### config.mk
export PLATFORM = ihp-sg13g2
export DESIGN_NAME = secded_scrubber_flat
export DESIGN_NICKNAME = d
export VERILOG_FILES = /design/src/rtl/secded_scrubber_if.sv /design/src/rtl/secded_scrubber.sv /design/src/flat_wrapper.sv
export SDC_FILE = /design/constraint.sdc
export NUM_CORES = 1
export LEC_CHECK = 0
export ABC_AREA = 1
export BUFFER_PORTS_ARGS = -buffer_cell sg13g2_buf_2
export CAP_MARGIN = 20
export CORE_MARGIN = 25
export CORE_UTILIZATION = 50
export CTS_CLUSTER_SIZE = 6
export DETAILED_ROUTE_END_ITERATION = 12
export HOLD_SLACK_MARGIN = 0.06
export PLACE_DENSITY = 0.86
export SLEW_MARGIN = 20
export SYNTH_ARGS = -nofsm -noshare
export SYNTH_HDL_FRONTEND = slang
export SYNTH_SLANG_ARGS = --single-unit
### constraint.sdc
create_clock -name clock -period 1.7 [get_ports clock]
set_input_delay 0.34 -clock clock [delete_from_list [all_inputs] [get_ports clock]]
set_output_delay 0.34 -clock clock [all_outputs]
set_load 0.01 [all_outputs]
### src/rtl/secded_scrubber_if.sv
// Shared memory-port bundle between the scrub controller, the host requester and the memory.
// Host handshake: host_req is the request and host_gnt is the grant; an access takes place in every cycle where both are high.
interface secded_scrubber_if #(
    parameter int ADDR_W = 8
);
    logic              host_req;
    logic              host_we;
    logic [ADDR_W-1:0] host_addr;
    logic              host_gnt;
    logic              mem_re;
    logic              mem_we;
    logic [ADDR_W-1:0] mem_addr;
    logic [12:0]       mem_wdata;
    logic [12:0]       mem_rdata;

    modport master (
        input  host_req, host_we, host_addr, mem_rdata,
        output host_gnt, mem_re, mem_we, mem_addr, mem_wdata
    );

    modport slave (
        output host_req, host_we, host_addr, mem_rdata,
        input  host_gnt, mem_re, mem_we, mem_addr, mem_wdata
    );
endinterface

### src/rtl/secded_scrubber.sv
// Background SECDED scrubber: walks the memory, corrects single-bit errors in place,
// reports uncorrectable words, and shares the port with a host under a starvation guard.
module secded_decoder (
    input  logic [12:0] code,
    output logic [12:0] corrected,
    output logic        correctable,
    output logic        uncorrectable
);
    logic [3:0] syn;
    logic       par_err;

    always_comb begin
        syn = 4'd0;
        for (int p = 1; p <= 12; p++) begin
            if (code[p]) syn = syn ^ 4'(p);
        end
        par_err       = ^code;
        // Syndrome 0 with a parity error means bit 0 itself flipped.
        corrected     = code ^ (13'd1 << syn);
        correctable   = par_err && (syn <= 4'd12);
        uncorrectable = (par_err && (syn > 4'd12)) || (!par_err && (syn != 4'd0));
    end
endmodule

module secded_scrubber #(
    parameter int ADDR_W       = 8,
    parameter int DEPTH        = 256,
    parameter int CNT_W        = 16,
    parameter int STARVE_LIMIT = 8
) (
    input  logic                    clock,
    input  logic                    reset,
    input  logic                    start,
    secded_scrubber_if.master       bus,
    output logic                    busy,
    output logic                    done,
    output logic                    err_valid,
    output logic                    err_uncorr,
    output logic [ADDR_W-1:0]       err_addr,
    output logic [CNT_W-1:0]        corr_count,
    output logic [CNT_W-1:0]        uncorr_count,
    output logic [2:0]              state_dbg
);
    typedef enum logic [2:0] {
        IDLE  = 3'd0,
        ISSUE = 3'd1,
        CHECK = 3'd2,
        WRITE = 3'd3,
        DONE  = 3'd4
    } state_t;

    localparam int SW = $clog2(STARVE_LIMIT + 1);
    localparam logic [ADDR_W-1:0] LAST_ADDR = ADDR_W'(DEPTH - 1);

    state_t            state, state_n;
    logic [ADDR_W-1:0] scrub_addr;
    logic [SW-1:0]     starve;
    logic [12:0]       corr_word;

    logic [12:0] dec_word;
    logic        dec_corr, dec_uncorr;

    logic contend, forced, scrub_port, hazard;
    logic clear, advance, inc_corr, inc_uncorr, ev, ev_uncorr;

    secded_decoder u_dec (
        .code          (bus.mem_rdata),
        .corrected     (dec_word),
        .correctable   (dec_corr),
        .uncorrectable (dec_uncorr)
    );

    // Arbitration: host wins unless the scrubber has been starved for STARVE_LIMIT cycles.
    always_comb begin
        contend      = (state == ISSUE) || (state == WRITE);
        forced       = contend && (starve == SW'(STARVE_LIMIT));
        bus.host_gnt = bus.host_req && !forced;
        scrub_port   = contend && !bus.host_gnt;
        hazard       = (state == WRITE) && bus.host_gnt && bus.host_we &&
                       (bus.host_addr == scrub_addr);
    end

    always_comb begin
        state_n    = state;
        clear      = 1'b0;
        advance    = 1'b0;
        inc_corr   = 1'b0;
        inc_uncorr = 1'b0;
        ev         = 1'b0;
        ev_uncorr  = 1'b0;
        case (state)
            IDLE:  if (start) begin
                       clear   = 1'b1;
                       state_n = ISSUE;
                   end
            ISSUE: if (scrub_port) state_n = CHECK;
            CHECK: begin
                if (dec_corr) begin
                    ev       = 1'b1;
                    inc_corr = 1'b1;
                    state_n  = WRITE;
                end else if (dec_uncorr) begin
                    ev         = 1'b1;
                    ev_uncorr  = 1'b1;
                    inc_uncorr = 1'b1;
                    advance    = 1'b1;
                end else begin
                    advance = 1'b1;
                end
            end
            WRITE: if (scrub_port || hazard) advance = 1'b1;
            DONE:  state_n = IDLE;
            default: state_n = IDLE;
        endcase
        if (advance) state_n = (scrub_addr == LAST_ADDR) ? DONE : ISSUE;
    end

    always_ff @(posedge clock) begin
        if (reset) begin
            state        <= IDLE;
            scrub_addr   <= '0;
            starve       <= '0;
            corr_word    <= '0;
            corr_count   <= '0;
            uncorr_count <= '0;
        end else begin
            state <= state_n;
            if (clear) begin
                scrub_addr   <= '0;
                corr_count   <= '0;
                uncorr_count <= '0;
            end else if (advance && (scrub_addr != LAST_ADDR)) begin
                scrub_addr <= scrub_addr + 1'b1;
            end
            if (scrub_port)                   starve <= '0;
            else if (contend && bus.host_gnt) starve <= starve + 1'b1;
            if (inc_corr) corr_word <= dec_word;
            if (inc_corr && (corr_count != {CNT_W{1'b1}}))
                corr_count <= corr_count + 1'b1;
            if (inc_uncorr && (uncorr_count != {CNT_W{1'b1}}))
                uncorr_count <= uncorr_count + 1'b1;
        end
    end

    // Strobes are masked during reset so an aborted pass never reaches the memory.
    always_comb begin
        if (bus.host_gnt) begin
            bus.mem_re   = !bus.host_we && !reset;
            bus.mem_we   = bus.host_we && !reset;
            bus.mem_addr = bus.host_addr;
        end else begin
            bus.mem_re   = (state == ISSUE) && !reset;
            bus.mem_we   = (state == WRITE) && !reset;
            bus.mem_addr = scrub_addr;
        end
        bus.mem_wdata = (state == WRITE) ? corr_word : 13'd0;
        busy          = (state == ISSUE) || (state == CHECK) || (state == WRITE);
        done          = (state == DONE) && !reset;
        err_valid     = ev && !reset;
        err_uncorr    = ev_uncorr && !reset;
        err_addr      = err_valid ? scrub_addr : '0;
        state_dbg     = state;
    end
endmodule

### src/flat_wrapper.sv
// flat-port wrapper written by rule: the top's interface ports become plain ports
module secded_scrubber_flat 
#(
    parameter int ADDR_W       = 8,
    parameter int DEPTH        = 256,
    parameter int CNT_W        = 16,
    parameter int STARVE_LIMIT = 8
)
  (clock, reset, start, busy, done, err_valid, err_uncorr, err_addr, corr_count, uncorr_count, state_dbg, bus_host_req, bus_host_we, bus_host_addr, bus_mem_rdata, bus_host_gnt, bus_mem_re, bus_mem_we, bus_mem_addr, bus_mem_wdata);
  secded_scrubber_if #(.ADDR_W(ADDR_W)) bus_i ();
  input  logic clock;
  input  logic reset;
  input  logic start;
  output logic busy;
  output logic done;
  output logic err_valid;
  output logic err_uncorr;
  output logic [ADDR_W-1:0] err_addr;
  output logic [CNT_W-1:0] corr_count;
  output logic [CNT_W-1:0] uncorr_count;
  output logic [2:0] state_dbg;
  input wire logic [$bits(bus_i.host_req)-1:0] bus_host_req;
  input wire logic [$bits(bus_i.host_we)-1:0] bus_host_we;
  input wire logic [$bits(bus_i.host_addr)-1:0] bus_host_addr;
  input wire logic [$bits(bus_i.mem_rdata)-1:0] bus_mem_rdata;
  output wire logic [$bits(bus_i.host_gnt)-1:0] bus_host_gnt;
  output wire logic [$bits(bus_i.mem_re)-1:0] bus_mem_re;
  output wire logic [$bits(bus_i.mem_we)-1:0] bus_mem_we;
  output wire logic [$bits(bus_i.mem_addr)-1:0] bus_mem_addr;
  output wire logic [$bits(bus_i.mem_wdata)-1:0] bus_mem_wdata;
  assign bus_i.host_req = bus_host_req;
  assign bus_i.host_we = bus_host_we;
  assign bus_i.host_addr = bus_host_addr;
  assign bus_i.mem_rdata = bus_mem_rdata;
  assign bus_host_gnt = bus_i.host_gnt;
  assign bus_mem_re = bus_i.mem_re;
  assign bus_mem_we = bus_i.mem_we;
  assign bus_mem_addr = bus_i.mem_addr;
  assign bus_mem_wdata = bus_i.mem_wdata;
  secded_scrubber #(.ADDR_W(ADDR_W), .DEPTH(DEPTH), .CNT_W(CNT_W), .STARVE_LIMIT(STARVE_LIMIT)) u_core (.clock(clock), .reset(reset), .start(start), .bus(bus_i), .busy(busy), .done(done), .err_valid(err_valid), .err_uncorr(err_uncorr), .err_addr(err_addr), .corr_count(corr_count), .uncorr_count(uncorr_count), .state_dbg(state_dbg));
endmodule
---- Word-level counts from Yosys, hierarchy flattened ----
Cells that the tools add are included.
storage, ports and cells
  register bits after elaboration ......... 60
  latch bits .............................. 0
  bits in writable memories ............... 0
  ROM bits ................................ 0
  bits of input ports ..................... 26
  output and inout bits ................... 71
  logic and storage cells ................. 115
  memories kept ........................... 0
cells by class
  $add $sub $neg .......................... 4
  $mul .................................... 0
  div/mod/pow operators ................... 0
  order comparisons ....................... 2
  equal/unequal tests ..................... 14
  shifts and indexed selects .............. 1
  mux-type cells .......................... 38
  bitwise gates (word level) .............. 12
  reduce and logical (&&, ||, !) cells .... 38
operators with widths
  operator                                                            number
  16-bit two-way mux                                                  3
  16-bit by 1-bit adder with 16-bit output, second input constant     2
  16-bit != test, second input constant                               2
  3-bit two-way mux                                                   9
  1-bit logical AND                                                   20
  4-bit two-way mux                                                   5
  8-bit two-way mux                                                   2
  1-bit two-way mux                                                   14
  13-bit two-way mux                                                  1
  13-bit parity                                                       1
  1-bit by 4-bit left shift with 13-bit output, first input constant  1
  13-bit XOR                                                          1
  2-bit inverter                                                      6
  3-bit one-hot mux with 4 select lines                               1
  8-bit by 1-bit adder with 8-bit output, second input constant       1
  8-bit == test                                                       1
  8-bit == test, second input constant                                1
  8-bit != test, second input constant                                1
  3-bit by 2-bit == test with 1-bit output, second input constant     2
  3-bit by 1-bit != test with 1-bit output, second input constant     2
  3-bit inverter                                                      2
  1-bit logical NOT                                                   5
  1-bit logical OR                                                    5
  4-bit by 1-bit adder with 4-bit output, second input constant       1
  15 further kinds                                                    20

---- Logic depth before layout (Yosys ltp) ----
Gate-level depths: netlist of the first run.
  word-level depth ........................ 28
  mapped depth ............................ 13
  mapped depth without buffers ............ 13

---- By module ----
From an unflattened synthesis of the first run, not the netlist that was laid out.
second synthesis, totals
  cell total of the unflattened synthesis .. 585
  area, all modules ....................... 7529.7 µm²
by module, submodules not included
  module           instances  cells each  area an instance (µm²)
  secded_scrubber  1          450         6326.8
  secded_decoder   1          135         1202.9

---- Least setup slack after synthesis of the first run ----
OpenSTA, ideal clock, no wires.
  path kind ............................... register to register
  start ................................... reg u_core.corr_count[0]
  end ..................................... reg u_core.corr_count[9]
  arrival time ............................ 1.610 ns
  data required time ...................... 1.574 ns
  slack ................................... -0.036 ns
  stages on the path, launching flop included .. 13
  path buffers ............................ 2
  period minus slack after synthesis ...... 1.736 ns
  cell sequence ........................... dfrbpq_1 -> nand2_2 -> nor3_2 -> nand4_1 -> nor3_2 -> nand4_1 -> nor3_2 -> nand3_1 -> buf_4 -> nand2_2 -> buf_8 -> nand3_1 -> a21oi_1
between the ends
  word-level cells in the longest chain between the ends .. 3
  elaborated cells between the ends (all ways) .. 5
ends and longest elaborated chain
  element                                                                                           line                    RTL
  start: declaration                                                                                secded_scrubber.sv:40   output logic [CNT_W-1:0] corr_count,
  start signal: assignment                                                                          secded_scrubber.sv:139  corr_count <= corr_count + 1'b1;
  parallel branches: the longest is 3 deep, another holds 16-bit by 1-bit adder with 16-bit output  n/a
Parallel ways; which one is timed is not known.
A chain may end at the register's enable or synchronous reset.

---- Worst setup path in the final report of the first run ----
  start ................................... in bus_mem_rdata[6]
  end ..................................... out err_uncorr
between the ends
  word-level cells in the longest chain between the ends .. 17
  elaborated cells between the ends (all ways) .. 24
ends and longest elaborated chain
  element                                                   line                    RTL
  start: declaration                                        flat_wrapper.sv:25      input wire logic [$bits(bus_i.mem_rdata)-1:0] bus_mem_rdata;
  3-bit two-way mux                                         secded_scrubber.sv:15   if (code[p]) syn = syn ^ 4'(p);
  3-bit inverter (no source line)                           n/a
  3-bit two-way mux                                         secded_scrubber.sv:15
  4-bit two-way mux (2 in series)                           secded_scrubber.sv:15
  2-bit inverter (no source line)                           n/a
  4-bit two-way mux                                         secded_scrubber.sv:15
  3-bit inverter (no source line)                           n/a
  4-bit two-way mux (2 in series)                           secded_scrubber.sv:15
  4-bit > comparator or 4-bit nonzero test (tied branches)  secded_scrubber.sv:21   uncorrectable = (par_err && (syn > 4'd12)) || (!par_err && (syn != 4'd0));
  1-bit logical AND                                         secded_scrubber.sv:21
  1-bit logical OR                                          secded_scrubber.sv:21
  1-bit two-way mux                                         secded_scrubber.sv:102  end else if (dec_uncorr) begin
  1-bit two-way mux (*)                                     secded_scrubber.sv:98   if (dec_corr) begin
  1-bit two-way mux (*)                                     secded_scrubber.sv:91   case (state)
  1-bit logical AND (*)                                     secded_scrubber.sv:160  err_uncorr = ev_uncorr && !reset;
  end: declaration                                          flat_wrapper.sv:17      output logic err_uncorr;
Mark *: on every way between the ends. The rest lies on a longest branch, timed or not.

==> results of run 1 <==
==> how the worst min path moves through the flow <==
stage / from / to / slack, ns / cells after the start
floorplan: u_core.corr_word[0]$_SDFFE_PP0P_ / u_core.corr_word[0]$_SDFFE_PP0P_ / 0.27 / 2
global placement: u_core.starve[2]$_SDFFE_PP0P_ / u_core.starve[2]$_SDFFE_PP0P_ / 0.28 / 2
detailed placement: u_core.starve[2]$_SDFFE_PP0P_ / u_core.starve[2]$_SDFFE_PP0P_ / 0.30 / 2
CTS: reset / u_core.state_dbg[1]$_SDFFE_PP0P_ / 0.16 / 2
global route: reset / u_core.state_dbg[1]$_SDFFE_PP0P_ / 0.17 / 2
finish: reset / u_core.state_dbg[1]$_SDFFE_PP0P_ / 0.18 / 2
==> power breakdown <==
part	switching, mW	internal (mW)
clock	0.461	0.788
sequential	0.0390	2.03
combinational	0.558	0.411
==> state kept, by name (all words and copies together), names as in the netlist <==
register	flops
u_core.corr_count	16
u_core.corr_word	13
u_core.scrub_addr	8
u_core.starve	4
u_core.state_dbg	3
u_core.uncorr_count	16
==> cells in the mapped netlist, types with 3 or more instances <==
cell type	number
inv_1	62
nor3_2	6
nand2_2	4
xnor2_1	33
a21o_1	3
buf_2	3
nand4_1	7
nor2b_1	11
xor2_1	23
o21ai_1	25
nand3_1	64
a21oi_1	67
buf_1	18
dfrbpq_1	60
nor2_1	53
nor3_1	14
nand2_1	61
nand2b_1	7
==> critical path: stages <==
cell     delay, ns
buf_16        0.06
xnor2_1       0.14
xnor2_1       0.15
buf_1         0.13
xnor2_1       0.16
nand3_1       0.18
nand2_1       0.10
buf_1         0.10
nor2_2        0.04
buf_2         0.08
==> per-stage QoR <==
stage | instances | total power, mW | instance area (um^2)
after global placement | 741 | 2.86 | 8910
final | 806 | 4.29 | 10100
after floorplan | 587 | 2.58 | 7580
after detailed placement | 741 | 2.89 | 8910
after global routing | 806 | 4.49 | 10100
after CTS | 783 | 4.21 | 9630
==> cell families after synthesis <==
family / Yosys count
AND/OR/NAND/NOR: 229
AO/OA/AOI/OAI: 96
other: 1
buffers and inverters: 86
XOR/XNOR: 56
flip-flops: 60
==> cell usage in the layout, fill, tap and decap left out, types with 3 or more instances in the layout <==
cell type  Yosys  layout
a21o_1         3       3
a21oi_1       67      62
a21oi_2        0       5
buf_1         18      95
buf_16         0       3
buf_2          3     107
buf_4          1       3
buf_8          2      31
dfrbpq_1      60      51
dfrbpq_2       0       9
inv_1         62      61
inv_2          0       4
nand2_1       61      54
nand2_2        4      11
nand2b_1       7       7
nand3_1       64      64
nand4_1        7       7
nor2_1        53      38
nor2_2         0      15
nor2b_1       11      11
nor3_1        14      14
nor3_2         6       6
o21ai_1       25      25
tiehi          1      60
xnor2_1       33      33
xor2_1        23      23
==> metal layers <==
| layer | vias up | part of all wire | track usage |
|---|---|---|---|
| Metal3 | 160 | 0.40 | 0.116 |
| Metal5 | - | 0 | 0 |
| Metal1 | 2253 | - | - |
| Metal2 | 1971 | 0.55 | 0.213 |
| Metal4 | 0 | 0.048 | 0 |
==> final cells by class <==
cell class,count,area (um^2),share of cell area
multi-input cells,381,3740,0.371
flip-flops and latches,60,2960,0.293
repair buffers,211,2100,0.208
clock buffers,28,472,0.0468
tie cells,60,435,0.0432
inverters,62,350,0.0348
clock inverters,4,21.8,0.00216
==> what timing repair did <==
item                                   in CTS  in global routing
endpoints found under the hold margin       0                  0
gates resized for setup                    29                 45
setup endpoints to repair                  37                 64
pin swaps                                   9                 32
setup buffers                              12                 27
==> metrics.cfg, run 1 <==
[die]
start_util=0.514
core_um2=13900
die_h_um=169
pin_count=97
rows=31
chipWidth_um=169
dieArea_um2=28700
taps=0

[synthesis]
synthFlopType=dfrbpq_1
ys_types=24
synth_top_cell_by_area=dfrbpq_1
syn_area_per_cell_um2=13.5
synth.area.top_cells=dfrbpq_1 (41%), a21oi_1 (8.5%), nand3_1 (8.1%)
synth_area_um2=7140
synth_xor_area_frac=0.114
synth-seq-area-share=0.412
synth.area.mux_share=0
ys_warn_count=1
synth-seq-cells=60
synth_top_cell_area_share=0.412
netlist_instances=528
synth_comb_area_leader=simple AND/OR/NAND/NOR gates
synth_compound_area_frac=0.124
synthSimpleGateAreaFrac=0.271

[setup_path]
crit_start=bus_mem_rdata[6]
reg2reg_to=u_core.uncorr_count[0]$_SDFFE_PP0P_
critPathMaxFanout=3
reg2regPathDepth=13
startpoint_type=primary input
crit_type=primary input to output pin
required_ns=1.36
reg2reg_setup_slack_ns=-0.04
cp.arrival_ns=1.47
reg2reg_from=u_core.uncorr_count[0]$_SDFFE_PP0P_
endpoint=err_uncorr
endpoint_kind=output pin

[placement]
portBuffers=96
dpl.hpwl_mm=13.0
pre_cts_ws_ns=-0.200
gp_congestion=0.540

[sta]
period_share=1.06
slew_viol_final=0
finalSetupViolations=12
hold_viol_final=0
finalSetupTns_ns=-0.985
rsz0062_at_grt=true
layout_min_cycle_time_ns=1.81
fmax_mhz=552
skew_ns=0.00642
slew_headroom=0.906
worst_slew_pin_slew_ns=0.236
setup_ws_ns=-0.110
whs_ns=0.177
drv_fanout=1

[clock_network]
postCtsHoldBufs=0
htreeDepth=4
cts_buffers=17
root_buffer=buf_4
clock_path_buffers=2
cts.sinks=60
clk_latency_ns=0.33
clk_pin_slew_ns=0.03
cts_tree=done

[grt]
grt_max_degree=17
grt_pass1_wl_mm=26.3
gr-total-overflow=0
grt_pass1_vias=4115
grt_usage=0.0793
antenna_found_initial=0

[pwr]
peakVddDrop_mv=6.20
cellPowerDensity_nw_per_um2=426
power_leakage_nw=314

[worst_hold_path]
hp-class=primary input to flop

[cells_and_area]
layout.nets=819
final_layout_size_suffix_gt1_frac=0.242
area_growth_pct=41.2
final_core_util=0.725
fill_cells=608
diodes=0

[run]
maxCapViolCount=0

[drt]
vias=4384
drtIter0Drc=354
avgViaCountPerCell=5.44
drt_first_pass_iters=4
ant_nets=0
wl_metal3_mm=7.00
wl_mm=17.5
wl_per_cell_um=21.7
wl_metal2_mm=9.63
wl_metal4_um=837
drc=0

[run_status]
violations=max-fanout violations, negative setup slack
status=finished, violations left

Power figures use the tool's default switching activity.
==> run 2: changes to the inputs <==
--- a/config.mk
+++ b/config.mk
@@ -9,12 +9,15 @@
 export BUFFER_PORTS_ARGS = -buffer_cell sg13g2_buf_2
 export CAP_MARGIN = 20
 export CORE_MARGIN = 25
-export CORE_UTILIZATION = 50
+export CORE_UTILIZATION = 51
 export CTS_CLUSTER_SIZE = 6
 export DETAILED_ROUTE_END_ITERATION = 12
+export GPL_ROUTABILITY_DRIVEN = 0
 export HOLD_SLACK_MARGIN = 0.06
-export PLACE_DENSITY = 0.86
+export PLACE_DENSITY = 0.87
+export SKIP_LAST_GASP = 1
 export SLEW_MARGIN = 20
 export SYNTH_ARGS = -nofsm -noshare
 export SYNTH_HDL_FRONTEND = slang
+export SYNTH_HIERARCHICAL = 1
 export SYNTH_SLANG_ARGS = --single-unit
==> run 2 against run 1 <==
Effect of this change:
- the run still ends with max-fanout violations, negative setup slack unresolved
- largest power group unchanged
- first-iteration DRC count rose by 60%
- flip-flop and latch count did not move
- utilization rose by 4.7 points
- critical path depth rose by 5
==> metrics.cfg, run 2 <==
[setup_path]
reg2reg_from=u_core/corr_count[0]$_SDFFE_PP0P_
reg2regPathDepth=12  ; -1
reg2reg_setup_slack_ns=-0.05  ; about the same
startpoint_type=primary input
critPathMaxFanout=8  ; +5
crit_type=primary input to output pin
endpoint_kind=output pin
required_ns=1.36  ; about the same
reg2reg_to=u_core/corr_count[4]$_SDFFE_PP0P_
cp.arrival_ns=1.66  ; +0.19 ns

[clock_network]
clk_pin_slew_ns=0.03  ; about the same
htreeDepth=4  ; unchanged
root_buffer=buf_4
clock_path_buffers=2  ; unchanged
cts_buffers=17  ; unchanged
cts_tree=done
clk_latency_ns=0.33  ; about the same
cts.sinks=60  ; unchanged

[cells_and_area]
top_regs=u_core/corr_count: 16 flops, u_core/uncorr_count: 16 flops, u_core/corr_word: 13 flops
layout.nets=927  ; +13%
design_area_um2=10900  ; +8.6%
diodes=0  ; unchanged
area_growth_pct=45.3
mostFrequentLayoutCell=buf_1
fill_cells=598  ; -1.6%
layout_common_cells=buf_1 (150), buf_2 (101), nand3_1 (79), nand2_1 (76), inv_1 (62)
final_layout_size_suffix_gt1_frac=0.239  ; -0.00342

[synthesis]
synth_top_cell_by_area=dfrbpq_1
synth.area.top_cells=dfrbpq_1 (39%), nand2_1 (9.5%), nand3_1 (9.5%)
yosysMostFrequentCell=nand2_1
synth_top_cell_area_share=0.390  ; -0.0215
synth-seq-cells=60  ; unchanged
ys_types=26  ; +8.3%
netlist_instances=585  ; +11%
synthFlopType=dfrbpq_1
synth-seq-area-share=0.390  ; -0.0215
syn_area_per_cell_um2=12.9  ; -4.8%
ys_warn_count=5  ; +4
ys_top_cells_by_count=nand2_1 (99), nand3_1 (79), a21oi_1 (64), inv_1 (64), dfrbpq_1 (60)
synth_area_um2=7530  ; +5.5%

[drt]
drc=0  ; unchanged
vias=5287  ; +21%
wl_mm=20.8  ; +19%
drt_first_pass_iters=5  ; +1
drtIter0Drc=567  ; +60%
avgViaCountPerCell=5.78  ; +6.3%
wl_per_cell_um=22.7  ; +4.8%
ant_nets=0  ; unchanged

[pwr]
power_mw=4.28  ; -0.16%
switching_power_mw=1.08  ; +1.9%
p_seq_frac=0.478  ; -0.005
power_leakage_nw=284  ; -9.7%
netSwitchingFraction=0.252  ; +0.00519
peakVddDrop_mv=8.40  ; +35%
combPwrFrac=0.232  ; +0.006
pwr-share-clk=0.290  ; about the same
p_int_mw=3.20  ; -0.85%
cellPowerDensity_nw_per_um2=391  ; -8.1%

[die]
pin_count=97  ; unchanged
die_h_um=172  ; +1.2%
chipWidth_um=172  ; +1.2%
dieArea_um2=29400  ; +2.4%
core_um2=14200  ; +2.0%
start_util=0.531  ; +0.0176
taps=0  ; unchanged
rows=31  ; unchanged

[worst_hold_path]
min_from=reset
holdPathEnd=u_core/uncorr_count[4]$_SDFFE_PP0P_
hold_depth=2  ; unchanged
hp-class=primary input to flop

[sta]
drv_fanout=1  ; unchanged
slew_viol_final=0  ; unchanged
period_share=1.17  ; +0.109
finalSetupTns_ns=-3.77  ; -2.78 ns
rsz0062_at_grt=true
finalSetupViolations=44  ; +32
worst_slew_pin_slew_ns=0.239  ; +0.00309 ns
layout_min_cycle_time_ns=2.00  ; +0.185 ns
skew_ns=0.00446  ; -0.00196 ns
slew_headroom=0.905  ; -0.00123
whs_ns=0.195  ; +0.0175 ns
fmax_mhz=501  ; -9.3%
setup_ws_ns=-0.295  ; -0.185 ns
hold_viol_final=0  ; unchanged

[grt]
grt_pass1_vias=4789  ; +16%
grt_max_degree=17  ; unchanged
grt_pass1_wl_mm=31.2  ; +19%
gr-total-overflow=0  ; unchanged
grt_usage=0.0924  ; +0.0131
antenna_found_initial=0  ; unchanged

[placement]
portBuffers=96  ; unchanged
dpl.hpwl_mm=14.7  ; +13%
placed_area_um2=9440  ; +5.9%
pre_cts_ws_ns=-0.298  ; -0.0984 ns

[run_status]
status=finished, violations left
violations=max-fanout violations, negative setup slack

[run]
maxCapViolCount=0  ; unchanged

==> run 2: cell count changes after synthesis, moves of 6 or more <==
cell	delta
nand2_1	+38
nand2_2	+7
nand3_1	+15
nand3b_1	+6
nor2_2	+7
xnor2_1	-10
xor2_1	-10
==> run 2: cell type report <==
type / count / area, um^2 / share of cell area
flip-flops and latches: 60 / 2960 / 0.270
clock inverters: 4 / 21.8 / 0.00199
repair buffers: 259 / 2490 / 0.227
multi-input cells: 437 / 4190 / 0.383
tie cells: 60 / 435 / 0.0398
clock buffers: 28 / 472 / 0.0431
inverters: 66 / 377 / 0.0345
==> run 2: cell families after synthesis <==
group / count (synthesis) / synth area share
and+or+nand+nor: 300 / 0.341
xor gates and xnor gates: 36 / 0.0694
other: 1 / 0.000964
DFF: 60 / 0.390
buffers and inverters: 87 / 0.0728
AOI/OAI and AO/OA: 101 / 0.126
==> run 2: through the flow <==
stage / utilization / std cells
floorplan: - / 644
global placement: 0.666 / 815
detailed placement: 0.666 / 815
CTS: 0.738 / 881
global route: 0.772 / 914
finish: 0.772 / 914
==> run 2: metal layers <==
layer / vias up / global-route usage / routed length (um)
Metal2: 2362 / 0.266 / 11400
Metal4: 0 / 0.00696 / 1840
Metal5: - / 0 / 0
Metal3: 346 / 0.115 / 7460
Metal1: 2579 / - / -
==> run 2: worst max path at each step <==
stage / from / to / slack (ns) / cells past startpoint
finish: bus_mem_rdata[7] / err_addr[4] / -0.30 / 15
global route: bus_mem_rdata[7] / err_uncorr / -0.39 / 15
CTS: bus_mem_rdata[3] / err_addr[7] / -0.11 / 13
detailed placement: bus_mem_rdata[5] / u_core/uncorr_count[2]$_SDFFE_PP0P_ / -0.30 / 17
global placement: bus_mem_rdata[3] / err_addr[7] / -0.18 / 15
floorplan: u_core/uncorr_count[1]$_SDFFE_PP0P_ / u_core/uncorr_count[9]$_SDFFE_PP0P_ / -0.05 / 11
==> run 2: critical path, cell delays in order <==
cell	delay, ns
buf_16	0.05
xor2_1	0.17
nand2_2	0.11
buf_1	0.10
nand2_2	0.05
xnor2_1	0.13
inv_1	0.07
nand2_2	0.05
nand2_2	0.05
nor2_2	0.08
o21ai_1	0.09
nor2_2	0.11
inv_4	0.09
nor2_2	0.07
buf_2	0.09
==> run 2: what timing repair did <==
action | in CTS | in global routing
setup buffers | 36 | 47
hold buffers | 0 | 0
gates resized for setup | 46 | 34
pin swaps | 26 | 33
setup endpoints to repair | 47 | 73
==> run 2: power by group through the flow <==
stage / clock network [mW] / logic (mW) / registers [mW]
after floorplan: 0 / 0.486 / 2.06
after detailed placement: 0 / 0.782 / 2.06
final: 1.24 / 0.995 / 2.05
after CTS: 1.25 / 0.888 / 2.04
after global routing: 1.32 / 1.09 / 2.05
after global placement: 0 / 0.748 / 2.06
==> run 3: changes to the inputs <==
--- a/config.mk
+++ b/config.mk
@@ -8,8 +8,10 @@
 export ABC_AREA = 1
 export BUFFER_PORTS_ARGS = -buffer_cell sg13g2_buf_2
 export CAP_MARGIN = 20
+export CELL_PAD_IN_SITES_DETAIL_PLACEMENT = 1
+export CELL_PAD_IN_SITES_GLOBAL_PLACEMENT = 2
 export CORE_MARGIN = 25
-export CORE_UTILIZATION = 51
+export CORE_UTILIZATION = 31
 export CTS_CLUSTER_SIZE = 6
 export DETAILED_ROUTE_END_ITERATION = 12
 export GPL_ROUTABILITY_DRIVEN = 0
==> run 3 against run 2 <==
Effect of this change:
- the flow still finishes with violations (max-fanout violations, negative setup slack)
- sequential share of layout area fell by 0.63 points
- non-clock buffer count fell by 8
- count of clock-buffer cells in the layout did not move
- cell count fell by 0.88%
- critical path type unchanged
- largest cell class unchanged
==> metrics.cfg, run 3 (same netlist as run 2, synthesis figures left out) <==
[clock_network]
postCtsHoldBufs=0  ; unchanged
clk_pin_slew_ns=0.03  ; about the same
cts_tree=done
clock_path_buffers=2  ; unchanged
cts_buffers=17  ; unchanged
cts.sinks=60  ; unchanged
root_buffer=buf_8
htreeDepth=4  ; unchanged
clk_latency_ns=0.30  ; -0.03 ns

[worst_hold_path]
min_from=u_core/corr_word[0]$_SDFFE_PP0P_
hp-class=flop to flop
holdPathEnd=u_core/corr_word[0]$_SDFFE_PP0P_
hold_depth=2  ; unchanged

[setup_path]
critPathMaxFanout=8  ; unchanged
reg2regPathDepth=12  ; unchanged
endpoint_kind=output pin
crit_type=primary input to output pin
reg2reg_to=u_core/uncorr_count[10]$_SDFFE_PP0P_
reg2reg_from=u_core/uncorr_count[1]$_SDFFE_PP0P_
startpoint_type=primary input
required_ns=1.36  ; about the same
cp.arrival_ns=1.68  ; +0.02 ns
reg2reg_setup_slack_ns=0.02  ; +0.07 ns

[grt]
grt_pass1_wl_mm=34.0  ; +9.1%
grt_max_degree=17  ; unchanged
grt_pass1_vias=5027  ; +5.0%
grt_usage=0.0690  ; -0.0234
antenna_found_initial=0  ; unchanged
gr-total-overflow=0  ; unchanged

[placement]
dpl.hpwl_mm=17.0  ; +16%
portBuffers=96  ; unchanged
placed_area_um2=9510  ; +0.81%
pre_cts_ws_ns=-0.329  ; -0.0305 ns
placedCellCount=830  ; +1.8%

[die]
taps=0  ; unchanged
die_h_um=206  ; +20%
dieArea_um2=42400  ; +44%
start_util=0.321  ; -0.210
core_um2=23400  ; +65%
rows=40  ; +29%
chipWidth_um=206  ; +20%
pin_count=97  ; unchanged

[sta]
skew_ns=0.0169  ; +0.0124 ns
layout_min_cycle_time_ns=2.02  ; +0.0217 ns
slew_headroom=0.874  ; -0.0308
period_share=1.19  ; +0.0128
fmax_mhz=496  ; -1.1%
drv_fanout=1  ; unchanged
slew_viol_final=0  ; unchanged
rsz0062_at_grt=true
hold_viol_final=0  ; unchanged
worst_slew_pin_slew_ns=0.316  ; +0.0772 ns
finalSetupTns_ns=-3.24  ; +0.523 ns
setup_ws_ns=-0.317  ; -0.0217 ns
finalSetupViolations=15  ; -66%

[drt]
drt_first_pass_iters=4  ; -1
wl_metal3_mm=8.71  ; +17%
drc=0  ; unchanged
ant_nets=0  ; unchanged
wl_metal2_mm=12.8  ; +12%
drtIter0Drc=218  ; -62%
vias=4807  ; -9.1%
wl_metal4_um=518  ; -72%
wl_per_cell_um=24.3  ; +7.1%
avgViaCountPerCell=5.31  ; -8.3%
wl_mm=22.0  ; +6.2%

[pwr]
netSwitchingFraction=0.236  ; -0.0161
p_int_mw=3.90  ; +22%
pwr-share-clk=0.402  ; +0.112
peakVddDrop_mv=8.49  ; +1.1%
combPwrFrac=0.199  ; -0.033
p_seq_frac=0.399  ; -0.079
switching_power_mw=1.21  ; +12%
power_leakage_nw=729  ; +160%
cellPowerDensity_nw_per_um2=456  ; +17%

[cells_and_area]
final_core_util=0.478  ; -0.294
top_regs=u_core/corr_count: 16 flops, u_core/uncorr_count: 16 flops, u_core/corr_word: 13 flops
design_area_um2=11200  ; +2.4%
diodes=0  ; unchanged
fin_cells=906  ; -0.88%
mostFrequentLayoutCell=buf_1
final_layout_size_suffix_gt1_frac=0.267  ; +0.0286
fill_cells=1786  ; +200%
area_growth_pct=48.8
layout_common_cells=buf_1 (133), buf_2 (109), nand2_1 (79), nand3_1 (79), tiehi (60)
layout.nets=919  ; -0.86%

[run_status]
status=finished, violations left
violations=max-fanout violations, negative setup slack

[run]
maxCapViolCount=0  ; unchanged

## run 3: changes by cell type in the layout (fill, tap and decap cells not counted), moves of 4 or more
cell,delta
buf_16,+11
nor3_2,+5
buf_8,-12
buf_1,-17
buf_2,+8
inv_2,+4
nor2_2,+5
nor2_1,-5
nor3_1,-5
inv_1,-5
## run 3: metal layers
metal | track usage | part of all wire | up-vias
Metal3 | 0.0999 | 0.40 | 96
Metal5 | 0 | 0 | -
Metal1 | - | - | 2556
Metal2 | 0.185 | 0.58 | 2155
Metal4 | 0.000209 | 0.024 | 0
## run 3: power groups by stage
stage	Clock [mW]	Combinational, mW	Sequential (mW)
6_report	2.05	1.02	2.04
5_1_grt	2.17	1.13	2.05
4_1_cts	2.09	0.900	2.04
3_5_place_dp	0	0.830	2.06
3_3_place_gp	0	0.795	2.06
2_1_floorplan	0	0.486	2.06
## run 3: how the worst max path moves through the flow
stage	startpoint	to	slack, ns	cells past startpoint
floorplan	u_core/uncorr_count[1]$_SDFFE_PP0P_	u_core/uncorr_count[9]$_SDFFE_PP0P_	-0.05	11
global placement	bus_mem_rdata[1]	err_addr[7]	-0.26	15
detailed placement	bus_mem_rdata[3]	err_addr[6]	-0.33	15
CTS	bus_mem_rdata[1]	err_addr[6]	-0.23	13
global route	bus_mem_rdata[3]	err_addr[1]	-0.45	14
finish	bus_mem_rdata[3]	err_addr[1]	-0.32	14
## run 3: area by class of cell
type,count,area [um^2],share of cell area
Sequential cell,60,2960,0.264
Tie cell,60,435,0.0389
Clock inverter,4,21.8,0.00194
Timing Repair Buffer,251,2330,0.208
Inverter,66,390,0.0348
Multi-Input combinational cell,437,4250,0.379
Clock buffer,28,829,0.0740
## run 3: stage by stage
stage	power, mW	hold WS [ns]
floorplan	2.55	0.269
global placement	2.85	0.279
detailed placement	2.89	0.289
CTS	5.04	0.297
global route	5.34	0.319
finish	5.11	0.292
## run 3: what timing repair did
action                                  in CTS  in global routing
setup buffers                               25                 35
endpoints found under the setup margin      47                 79
gates cloned                                 0                  0
pin swaps                                   22                 38
resized for setup                           25                 78
## run 3: critical path, cell delays in order
cell      delay [ns]
buf_16          0.06
xnor2_1         0.15
xnor2_1         0.16
xnor2_1         0.18
buf_1           0.12
nand2_2         0.07
nand2_2         0.04
nand2b_1        0.07
nand2_2         0.05
o21ai_1         0.08
nor2_2          0.09
inv_4           0.09
nor2_1          0.08
buf_2           0.10
